===== src/rtl/hazard_unit_pkg.sv =====
// Shared types for the pipeline hazard unit: shadow-entry layout and stall-cause encoding.
package hazard_unit_pkg;

    localparam int unsigned REG_W = 5;
    localparam int unsigned CNT_W = 32;

    typedef enum logic [1:0] {
        NONE = 2'b00,
        DATA = 2'b01,
        LDST = 2'b10,
        MEMW = 2'b11
    } stall_cause_e;

    typedef struct packed {
        logic             vld;
        logic [REG_W-1:0] rd;
        logic             load;
    } hz_entry_t;

endpackage


===== src/rtl/hazard_unit_match.sv =====
// Per-operand hazard matcher: finds the youngest in-flight writer of rs and decides stall or bypass.
// Forwarding is enabled only when HAZARD_UNIT_BYPASS_EN is defined; otherwise every match interlocks.
module hazard_match
    import hazard_unit_pkg::*;
#(
    parameter int unsigned STAGES   = 3,
    parameter int unsigned ALU_RDY  = 1,
    parameter int unsigned LOAD_RDY = 2,
    parameter int unsigned SEL_W    = $clog2(STAGES + 1)
) (
    input  logic [REG_W-1:0]        rs,
    input  logic                    use_rs,
    input  hz_entry_t [STAGES-1:0]  entries,
    output logic                    stall_c,
    output logic [SEL_W-1:0]        sel_c
);

`ifdef HAZARD_UNIT_BYPASS_EN
    localparam bit BYPASS = 1'b1;
`else
    localparam bit BYPASS = 1'b0;
`endif

    logic hit;

    // Scan from EX outward; the first hit is the youngest writer and masks older ones.
    always_comb begin
        stall_c = 1'b0;
        sel_c   = '0;
        hit     = 1'b0;
        for (int unsigned k = 0; k < STAGES; k++) begin
            if (!hit && use_rs && (rs != '0) && entries[k].vld && (entries[k].rd == rs)) begin
                hit = 1'b1;
                if (!BYPASS || (entries[k].load ? (k < LOAD_RDY) : (k < ALU_RDY))) begin
                    stall_c = 1'b1;
                end else begin
                    sel_c = SEL_W'(k + 1);
                end
            end
        end
    end

endmodule


===== src/rtl/hazard_unit.sv =====
// Hazard detection and operand forwarding for the in-order pipeline, driven by a shadow writer pipeline.
// Build option: define HAZARD_UNIT_BYPASS_EN to enable forwarding; undefined gives a pure interlock.
module hazard_unit
    import hazard_unit_pkg::*;
#(
    parameter int unsigned STAGES   = 3,
    parameter int unsigned ALU_RDY  = 1,
    parameter int unsigned LOAD_RDY = 2,
    parameter int unsigned SEL_W    = $clog2(STAGES + 1)
) (
    input  logic             clk,
    input  logic             rst_n,
    input  logic             id_valid,
    input  logic [REG_W-1:0] id_rs1,
    input  logic [REG_W-1:0] id_rs2,
    input  logic             id_use_a,
    input  logic             id_use_b,
    input  logic [REG_W-1:0] id_rd,
    input  logic             id_wr_en,
    input  logic             id_load,
    input  logic             id_store,
    input  logic             ex_kill,
    input  logic             mem_wait,
    output logic             id_adv,
    output logic [SEL_W-1:0] a_sel,
    output logic [SEL_W-1:0] b_sel,
    output logic [1:0]       stall_cause,
    output logic [CNT_W-1:0] stall_cnt
);

    hz_entry_t [STAGES-1:0] entries;
    hz_entry_t [STAGES-1:0] entries_nxt;
    logic [CNT_W-1:0]       cnt_nxt;

    logic             stall_a;
    logic             stall_b;
    logic [SEL_W-1:0] sel_a;
    logic [SEL_W-1:0] sel_b;
    logic             ls_hit;
    logic             data_stall;
    logic             ls_stall;
    stall_cause_e     cause;

    hazard_match #(
        .STAGES   (STAGES),
        .ALU_RDY  (ALU_RDY),
        .LOAD_RDY (LOAD_RDY),
        .SEL_W    (SEL_W)
    ) u_match_a (
        .rs      (id_rs1),
        .use_rs  (id_use_a),
        .entries (entries),
        .stall_c (stall_a),
        .sel_c   (sel_a)
    );

    hazard_match #(
        .STAGES   (STAGES),
        .ALU_RDY  (ALU_RDY),
        .LOAD_RDY (LOAD_RDY),
        .SEL_W    (SEL_W)
    ) u_match_b (
        .rs      (id_rs2),
        .use_rs  (id_use_b),
        .entries (entries),
        .stall_c (stall_b),
        .sel_c   (sel_b)
    );

    // A store cannot issue while a load still owns the memory port ahead of it.
    always_comb begin
        ls_hit = 1'b0;
        for (int unsigned k = 0; k < LOAD_RDY; k++) begin
            if (entries[k].load) begin
                ls_hit = 1'b1;
            end
        end
    end

    // Zero-latency advance, select and cause decode from current entries and ID inputs.
    always_comb begin
        data_stall  = id_valid && (stall_a || stall_b);
        ls_stall    = id_valid && id_store && ls_hit;
        id_adv      = !mem_wait && !data_stall && !ls_stall;
        a_sel       = id_valid ? sel_a : '0;
        b_sel       = id_valid ? sel_b : '0;
        cause       = NONE;
        if (mem_wait) begin
            cause = MEMW;
        end else if (data_stall) begin
            cause = DATA;
        end else if (ls_stall) begin
            cause = LDST;
        end
        stall_cause = cause;
    end

    // Shadow pipeline advance: freeze on mem_wait, otherwise shift and inject ID or a bubble.
    always_comb begin
        entries_nxt = entries;
        cnt_nxt     = stall_cnt;
        if (!mem_wait) begin
            for (int unsigned k = 1; k < STAGES; k++) begin
                entries_nxt[k] = entries[k-1];
            end
            entries_nxt[0] = '0;
            if (id_valid && id_adv && !ex_kill) begin
                entries_nxt[0].vld  = id_wr_en && (id_rd != '0);
                entries_nxt[0].rd   = id_rd;
                entries_nxt[0].load = id_load;
            end
        end
        if (!id_adv && (stall_cnt != {CNT_W{1'b1}})) begin
            cnt_nxt = stall_cnt + CNT_W'(1);
        end
    end

    always_ff @(posedge clk or negedge rst_n) begin
        if (!rst_n) begin
            entries   <= '0;
            stall_cnt <= '0;
        end else begin
            entries   <= entries_nxt;
            stall_cnt <= cnt_nxt;
        end
    end

endmodule

===== config.mk =====
export PLATFORM = ihp-sg13g2
export DESIGN_NAME = hazard_unit
export DESIGN_NICKNAME = d
export VERILOG_FILES = /design/src/rtl/hazard_unit_pkg.sv /design/src/rtl/hazard_unit_match.sv /design/src/rtl/hazard_unit.sv
export SDC_FILE = /design/constraint.sdc
export NUM_CORES = 1
export LEC_CHECK = 0
export BUFFER_PORTS_ARGS = -buffer_cell sg13g2_buf_2
export CAP_MARGIN = 0
export CORE_MARGIN = 35
export CORE_UTILIZATION = 54
export DETAILED_ROUTE_END_ITERATION = 6
export HOLD_SLACK_MARGIN = 0.06
export PLACE_DENSITY = 0.81
export SYNTH_ARGS = -nofsm -noshare
export SYNTH_HDL_FRONTEND = slang
export SYNTH_SLANG_ARGS = --single-unit
export TNS_END_PERCENT = 20

===== constraint.sdc =====
create_clock -name clk -period 2.1 [get_ports clk]
set_input_delay 0.63 -clock clk [delete_from_list [all_inputs] [get_ports clk]]
set_output_delay 0.63 -clock clk [all_outputs]
set_load 0.005 [all_outputs]

==> out/qor.txt, run 1 <==
Drt first pass iters: 4
Critical Path Fanout Max: 4
Endpoints failing setup: 2
CTS Buf Count: 9
Placed insts: 318
Vias post-DR: 1976
Slew headroom: 0.915
Synthesis-to-layout area growth: 23.5%
Most frequent cell after synthesis: dfrbpq_1
Setup ws final: -0.0552 ns
Global placer's final weighted congestion: 0.539
Worst IR Drop VDD: 6.49 mV
YS warnings: 1
Crit path launch type: input pin
Fmax: 0.464 GHz
Main synth FF type: dfrbpq_1
Cell area after synthesis: 0.00478 mm2
Finished Layout Cells: 333
CP Capture Type: output port
Clk sinks: 52
Critical Path AT: 1.53 ns
Crit Path Category: in -> out
Nets: 356
Io pins: 64
Layout Skew: 0.00582 ns
Cells after Synth: 234
Critical path buffers and inverters: 4
H-Tree Level Count: 3
Slowest CP cell: o21ai_1
Lkg Pwr: 203 nW
Unrepaired setup endpoints after global routing: true
WL/cell: 30.1 um
Starting Density: 0.563
First-pass GRT wire length: 14.4 mm
Max-fanout violation count: 0
Sequential share of the synthesized area: 0.533
DRT Metal2 WL: 5.67 mm
Final instance area: 0.00590 mm2
CP peak stage delay: 0.18 ns
Placed Area: 0.00548 mm2
Share of the core filled with cells: 0.695
Rows: 24
Pwr dens: 368 mW/mm2
Post-synth top area cell: dfrbpq_1
Violated checks: setup timing
FILL cells: 380
Chip Width: 164 um
GR Overflow Total: 0
Outcome: finished with violations
CP required: 1.47 ns
Syn Area/Cell: 20.4 um2
Core area: 0.00849 mm2
GRT Total Usage: 0.0497
Synth unique cells: 29
Initial antenna violation count: 0
Clock latency on the worst-skew pair: 0.23 ns
Tapcells: 0
WL final: 10.0 mm
Slew Viols, Final: 0
TritonCTS clock tree: done
Vias in the first global route: 2080
Metal3 routed WL: 4.22 mm
Min Tclk post-route: 2.16 ns
CTS Hold Bufs: 0
Synth cell count leaders: 52 x dfrbpq_1, 34 x xnor2_1, 26 x xor2_1
Ant diodes: 0
Pin count of the biggest net entering global routing: 9
Measured slew at the worst slew-check pin: 0.212 ns
Seq cells post-synth: 52
Layout cell share with drive strength beyond 1: 0.258
Vias per inst: 5.93
Iteration-0 DRC Markers: 95
Clock-pin slew on the worst setup and hold paths: 0.05 ns
Clock Path Buffers: 2
Maxcap violations: 0
I/O Buffers: 59
Worst min path class: reg -> reg
Die footprint: 0.0269 mm2
Area share of the largest cell type after synthesis: 0.533
CTS root buf: buf_4
Metal4 wire length: 125 um
Post-detail-place hpwl: 8.17 mm
Drc violations: 0
Antenna Nets Post-Route: 0
Area contributors post-synth: dfrbpq_1 53%, xnor2_1 10%, xor2_1 7.9%, mux2_1 5.3%, and2_1 2.8%
Final worst-path cycle share: 1.03
Crit path max-delay family: compound AO/OA/AOI/OAI gates
Die height: 164 um
CP Cell Sequence: buf_16, buf_1, xnor2_1, and2_1, a22oi_1, a21oi_2, o21ai_1, nand2_1, inv_1, buf_2
Hold Fails Final Rpt: 0
## worst paths after layout
kind	from	to	slack (ns)	cells after the start
min in group asynchronous	rst_n	stall_cnt[26]	0.60	1
hold reg to reg	stall_cnt[8]	stall_cnt[8]	0.30	1
max in group asynchronous	rst_n	entries[16]	0.99	3
setup reg to reg	stall_cnt[0]	stall_cnt[17]	0.31	9
hold / removal	stall_cnt[8]	stall_cnt[8]	0.30	1
setup / recovery	id_rs2[3]	id_adv	-0.06	10
## report_power, final
group          internal (mW)  switching (mW)
Combinational          0.151           0.107
Sequential              1.46          0.0769
Clock                  0.164           0.209
## cells in the final DEF, fill, tap and decap left out, drive strengths merged
cell type / Yosys / final
a21o: 9 / 9
a21oi: 3 / 3
a221oi: 1 / 1
a22oi: 2 / 2
and2: 15 / 15
and3: 5 / 5
and4: 8 / 8
buf: 9 / 101
dfrbpq: 52 / 52
inv: 1 / 5
mux2: 14 / 14
nand2: 13 / 13
nand2b: 3 / 3
nand3: 14 / 14
nand4: 7 / 7
nor2: 3 / 3
nor2b: 1 / 1
nor4: 8 / 8
o21ai: 3 / 3
or4: 2 / 2
tielo: 1 / 4
xnor2: 34 / 34
xor2: 26 / 26
## timing repair
item	4_1_cts	5_1_grt
resized for setup	16	5
setup buffers	1	1
pin swaps	12	11
setup endpoints to repair	3	3
## worst register-to-register path: cells and delay by family (launching register included)
family / cells / stage delay [ns]
AND/OR/NAND/NOR: 6 / 1.12
flip-flops: 1 / 0.26
buffers and inverters: 1 / 0.13
XOR/XNOR: 1 / 0.09
AO/OA/AOI/OAI: 1 / 0.07
## state kept, by name (all words and copies together) (netlist names)
name,count
entries,20
stall_cnt,32
## routing by layer
metal   vias up  GRT usage  share of wire
Metal5        -          0              0
Metal4        0          0          0.012
Metal3       21     0.0743           0.42
Metal2      906      0.131           0.57
Metal1     1049          -              -
## through the flow
step	setup TNS [ns]	worst slack [ns]	hold slack [ns]	total power [mW]
final	-0.0836	-0.0552	0.295	2.17
after global routing	-0.332	-0.152	0.307	2.24
after CTS	-0.0784	-0.0493	0.299	2.18
after floorplan	0	0.168	0.276	1.66
after detailed placement	-1.36	-0.144	0.286	1.80
after global placement	-1.49	-0.137	0.279	1.79
## cell type report
| class | count | area [um2] | area share |
|---|---|---|---|
| clock buffers | 9 | 131 | 0.0221 |
| clock inverters | 4 | 21.8 | 0.00369 |
| inverters | 1 | 5.44 | 0.000922 |
| multi-input cells | 171 | 2210 | 0.374 |
| flip-flops and latches | 52 | 2550 | 0.431 |
| tie cells | 4 | 29.0 | 0.00492 |
| repair buffers | 92 | 963 | 0.163 |
## kinds of logic after synthesis
kind of cell,Yosys count,share of synthesized area
compound gates,18,0.0440
xor+xnor,60,0.182
buf+inv,10,0.0197
flops,52,0.533
mux,14,0.0532
other cells,1,0.00152
simple gates,79,0.166
Note: power is estimated with default switching activity, not from simulation.
==> run 2, diff against run 1 <==
- CORE_UTILIZATION: 54 -> 55
- SYNTH_HIERARCHICAL: unset -> 1
==> out/qor.txt, run 2 <==
Layout cell share with drive strength beyond 1: 0.245
Pwr dens: 363 mW/mm2
Worst IR Drop VDD: 4.85 mV
WL final: 10.1 mm
YS warnings: 5
Ant diodes: 0
Cell area after synthesis: 0.00501 mm2
Hold_sp: stall_cnt[12]
Vias post-DR: 2118
Hold Crit Depth: 1
Vias per inst: 5.90
FILL cells: 395
Chip Width: 165 um
Critical Path Fanout Max: 4
Io pins: 64
Initial antenna violation count: 0
CTS Buf Count: 9
Lkg Pwr: 199 nW
Reg power frac: 0.706
Sw frac: 0.182
Measured slew at the worst slew-check pin: 0.336 ns
Hold Path Sink: stall_cnt[12]
Fmax: 0.456 GHz
Setup ws final: -0.0919 ns
Core area: 0.00862 mm2
Clk sinks: 52
Reg2reg path depth: 12
Nets: 382
Violated checks: setup timing
TritonCTS clock tree: done
Crit path launch type: input pin
Die height: 165 um
Psw: 0.399 mW
Cells after Synth: 268
Layout Skew: 0.00389 ns
Maxcap violations: 0
First-pass GRT wire length: 14.9 mm
Syn Area/Cell: 18.7 um2
Critical Path AT: 1.56 ns
CP required: 1.47 ns
Slew headroom: 0.866
Synthesis-to-layout area growth: 20.7%
Pin count of the biggest net entering global routing: 9
Hold Fails Final Rpt: 0
H-Tree Level Count: 3
Placed Area: 0.00568 mm2
Commonest non-fill, non-tap cells in the layout: 55 x buf_2, 52 x dfrbpq_1, 31 x xnor2_1
Outcome: finished with violations
Commonest non-fill, non-tap cell in the layout: buf_2
Clock-pin slew on the worst setup and hold paths: 0.05 ns
Final instance area: 0.00604 mm2
Sequential cell area: 0.00255 mm2
Iteration-0 DRC Markers: 86
GRT Total Usage: 0.0498
Setup TNS: -0.233 ns
Vias in the first global route: 2205
Tapcells: 0
Area of the multi-input gates: 0.00231 mm2
Worst R2R End: stall_cnt[21]
Busiest grt layer: Metal2
Clock latency on the worst-skew pair: 0.23 ns
Global placer's final weighted congestion: 0.526
Largest regs: stall_cnt x32, entries x20
Crit Path Category: in -> out
GR Overflow Total: 0
Starting Density: 0.581
Final worst-path cycle share: 1.04
Post-detail-place hpwl: 8.36 mm
Endpoints failing setup: 3
GRT Metal2 Usage: 0.126
Clock power share: 0.166
Drc violations: 0
Rows: 24
CP Capture Type: output port
Die footprint: 0.0274 mm2
Worst min path class: reg -> reg
Combinational Power Share: 0.128
R2R setup slack: 0.33 ns
Drt first pass iters: 4
Min Tclk post-route: 2.19 ns
WL/cell: 28.3 um
GRT Metal4 Usage: 0
Slew Viols, Final: 0
I/O Buffers: 59
Unrepaired setup endpoints after global routing: true
Antenna Nets Post-Route: 0
Cell-internal power: 1.79 mW
Clock Path Buffers: 2
Number of flip-flops under the largest register name: 32
CTS root buf: buf_4
Max-fanout violation count: 0
Reg2reg start: entries[4]
GRT Metal3 Usage: 0.0786
Top reg by flops: stall_cnt
-- run 2: cell types whose count changed in the layout (fill, tap and decap cells not counted), sizes merged, moves of 3 or more --
cell / previous run / this run
inv: 5 / 17
and4: 8 / 2
nand2: 13 / 20
o21ai: 3 / 11
nand4: 7 / 10
a21oi: 3 / 6
buf: 101 / 95
or2: 0 / 3
xnor2: 34 / 31
nor3: 0 / 5
a21o: 9 / 2
nand3: 14 / 17
nor2: 3 / 8
-- run 2: power groups by stage --
stage	Clock (mW)	Sequential (mW)	Combinational, mW
after floorplan	0	1.55	0.138
after global placement	0	1.56	0.262
after detailed placement	0	1.57	0.268
after CTS	0.372	1.55	0.282
after global routing	0.407	1.55	0.314
final	0.364	1.55	0.281
-- run 2: metrics by stage --
step	total power, mW	utilization	hold slack [ns]	instances	setup WS (ns)
detailed placement	1.83	0.659	0.286	345	-0.171
finish	2.19	0.701	0.297	359	-0.0919
global route	2.27	0.701	0.315	359	-0.145
floorplan	1.69	-	0.277	270	0.0337
global placement	1.82	0.659	0.285	345	-0.117
CTS	2.20	0.693	0.299	359	-0.0777
-- run 2: worst max-delay path by stage --
stage | endpoint | startpoint | depth (start not counted)
2_1_floorplan | stall_cnt[21] | id_rs1[3] | 11
5_1_grt | stall_cause[0] | id_rs1[3] | 10
3_5_place_dp | id_adv | id_rs1[1] | 10
3_3_place_gp | id_adv | id_rs1[3] | 10
6_report | stall_cause[0] | id_rs1[3] | 10
4_1_cts | stall_cause[0] | id_rs1[3] | 10
-- run 2: repair_timing --
item | in CTS | in global routing
cloned | 0 | 0
endpoints found under the setup margin | 3 | 4
setup buffers | 2 | 0
pin swaps | 13 | 5
hold buffers | 0 | 0
gates resized for setup | 12 | 8
-- run 2: metal layers --
| metal | vias up | wire [um] |
|---|---|---|
| Metal5 | - | 0 |
| Metal4 | 0 | 312 |
| Metal3 | 36 | 4360 |
| Metal2 | 954 | 5470 |
| Metal1 | 1128 | - |
-- run 2: worst max-delay path: stages --
cell,delay [ns]
buf_16,0.06
xor2_1,0.11
nor4_2,0.17
a22oi_1,0.11
a21oi_2,0.10
or2_1,0.12
a21oi_2,0.08
buf_2,0.09
inv_2,0.03
buf_8,0.07
-- run 2: final cells by class --
cell class | count | share of cell area
Clock inverter | 4 | 0.00360
Sequential cell | 52 | 0.422
Timing Repair Buffer | 86 | 0.153
Clock buffer | 9 | 0.0216
Tie cell | 4 | 0.00481
Multi-Input combinational cell | 191 | 0.383
Inverter | 13 | 0.0129
==> run 3, diff against run 2 <==
- CORE_UTILIZATION: 55 -> 50
- GPL_TIMING_DRIVEN: unset -> 0
- PLACE_DENSITY: 0.81 -> 0.78
- SKIP_CTS_REPAIR_TIMING: unset -> 1
- clock period: 2.1 -> 2 ns (I/O delays scaled with it)
==> out/qor.txt, run 3 (synthesis gave the netlist of run 2 again) <==
Commonest non-fill, non-tap cells in the layout: 53 x buf_2, 52 x dfrbpq_1, 31 x xnor2_1
Sequential cell area: 0.00255 mm2
Fmax: 0.462 GHz
Vias post-DR: 2148
Drt first pass iters: 4
WL final: 10.5 mm
Post-detail-place hpwl: 8.57 mm
WL/cell: 29.0 um
Worst slack at placement: -0.435 ns
CP Cell Sequence: buf_2, xor2_1, nor4_2, a22oi_1, a21oi_1, or2_1, a21oi_2, buf_1, inv_2, buf_8
Crit path max-delay family: buffers and inverters
Initial antenna violation count: 0
Worst IR Drop VDD: 4.04 mV
CP required: 1.40 ns
Outcome: finished with violations
Pin count of the biggest net entering global routing: 9
Layout Skew: 0.00690 ns
Critical path buffers and inverters: 4
Lkg Pwr: 246 nW
First-pass GRT wire length: 15.6 mm
Clk sinks: 52
Slowest CP cell: nor4_2
CTS Buf Count: 9
Unrepaired setup endpoints after global routing: true
CP peak stage delay: 0.16 ns
Clock Path Buffers: 2
Max-fanout violation count: 0
Worst min path class: reg -> reg
Ant diodes: 0
Slew headroom: 0.870
Vias in the first global route: 2226
Chip Width: 170 um
Endpoints failing setup: 3
Rows: 25
Antenna Nets Post-Route: 0
Crit Path Category: in -> out
Clock-pin slew on the worst setup and hold paths: 0.04 ns
Placed insts: 341
Hold Fails Final Rpt: 0
Io pins: 64
Nets: 385
CP Capture Type: output port
Critical Path Fanout Max: 4
Drc violations: 0
FILL cells: 491
Clock power share: 0.170
GRT Total Usage: 0.0493
Combinational Power Share: 0.129
Finished Layout Cells: 362
GR Overflow Total: 0
Vias per inst: 5.93
Largest regs: stall_cnt x32, entries x20
Violated checks: setup timing
Global placer's final weighted congestion: 0.526
Measured slew at the worst slew-check pin: 0.327 ns
Slew Viols, Final: 0
Starting Density: 0.531
Crit path launch type: input pin
Top reg by flops: stall_cnt
Commonest non-fill, non-tap cell in the layout: buf_2
Die height: 170 um
Cell-internal power: 1.88 mW
Min Tclk post-route: 2.16 ns
Setup ws final: -0.163 ns
Iteration-0 DRC Markers: 93
Final hold slack: 0.292 ns
Die footprint: 0.0289 mm2
Sw frac: 0.189
Critical Path AT: 1.56 ns
H-Tree Level Count: 3
Psw: 0.437 mW
Final worst-path cycle share: 1.08
Area of the multi-input gates: 0.00231 mm2
Clock latency on the worst-skew pair: 0.24 ns
Layout cell share with drive strength beyond 1: 0.232
CTS root buf: buf_4
Share of the core filled with cells: 0.636
Number of flip-flops under the largest register name: 32
Synthesis-to-layout area growth: 19.8%
Reg power frac: 0.701
Pwr dens: 386 mW/mm2
Maxcap violations: 0
Core area: 0.00943 mm2
TritonCTS clock tree: done
Tapcells: 0
I/O Buffers: 58
## run 3: power groups by stage
stage / Clock [mW] / Combinational [mW] / Sequential, mW
finish: 0.394 / 0.299 / 1.62
global route: 0.447 / 0.331 / 1.63
CTS: 0.405 / 0.285 / 1.62
detailed placement: 0 / 0.285 / 1.64
global placement: 0 / 0.271 / 1.64
floorplan: 0 / 0.145 / 1.63
## run 3: metal layers
layer / GRT usage / wire [um] / up-vias / part of all wire
Metal5: 0 / 0 / - / 0
Metal4: 0 / 141 / 0 / 0.013
Metal3: 0.0762 / 4450 / 42 / 0.42
Metal2: 0.126 / 5900 / 966 / 0.56
Metal1: - / - / 1140 / -
## run 3: final timing paths
kind	from	to	slack [ns]	cells past startpoint
max in group asynchronous	rst_n	stall_cnt[29]	0.79	4
min in group asynchronous	rst_n	stall_cnt[23]	0.66	2
hold / removal	stall_cnt[3]	stall_cnt[3]	0.29	1
hold reg to reg	stall_cnt[3]	stall_cnt[3]	0.29	1
setup / recovery	id_rs2[4]	stall_cause[0]	-0.16	10
setup reg to reg	entries[1]	stall_cnt[30]	0.21	12
## run 3: final cells by class
class	instances	area share
plain buffers	10	0.0124
clock buffers	9	0.0218
clock inverters	4	0.00363
inverters	13	0.0130
multi-input cells	191	0.386
flip-flops and latches	52	0.425
tie cells	4	0.00484
repair buffers	79	0.134
## run 3: metrics by stage
step | power, mW | TNS (ns) | area, um2
floorplan | 1.77 | 0 | 5020
global placement | 1.91 | -7.58 | 5550
detailed placement | 1.93 | -8.33 | 5640
CTS | 2.31 | -2.09 | 5790
global route | 2.41 | -0.680 | 6000
finish | 2.31 | -0.403 | 6000
## run 3: worst register-to-register path, stage delays in order, from the launching register on
cell	delay, ns
dfrbpq_1	0.22
xor2_1	0.12
nor4_2	0.18
a22oi_1	0.11
a21oi_1	0.08
or2_1	0.11
a21oi_2	0.09
nand2_2	0.07
inv_4	0.03
buf_2	0.10
nand3b_1	0.24
nor3_2	0.14
mux2_1	0.18
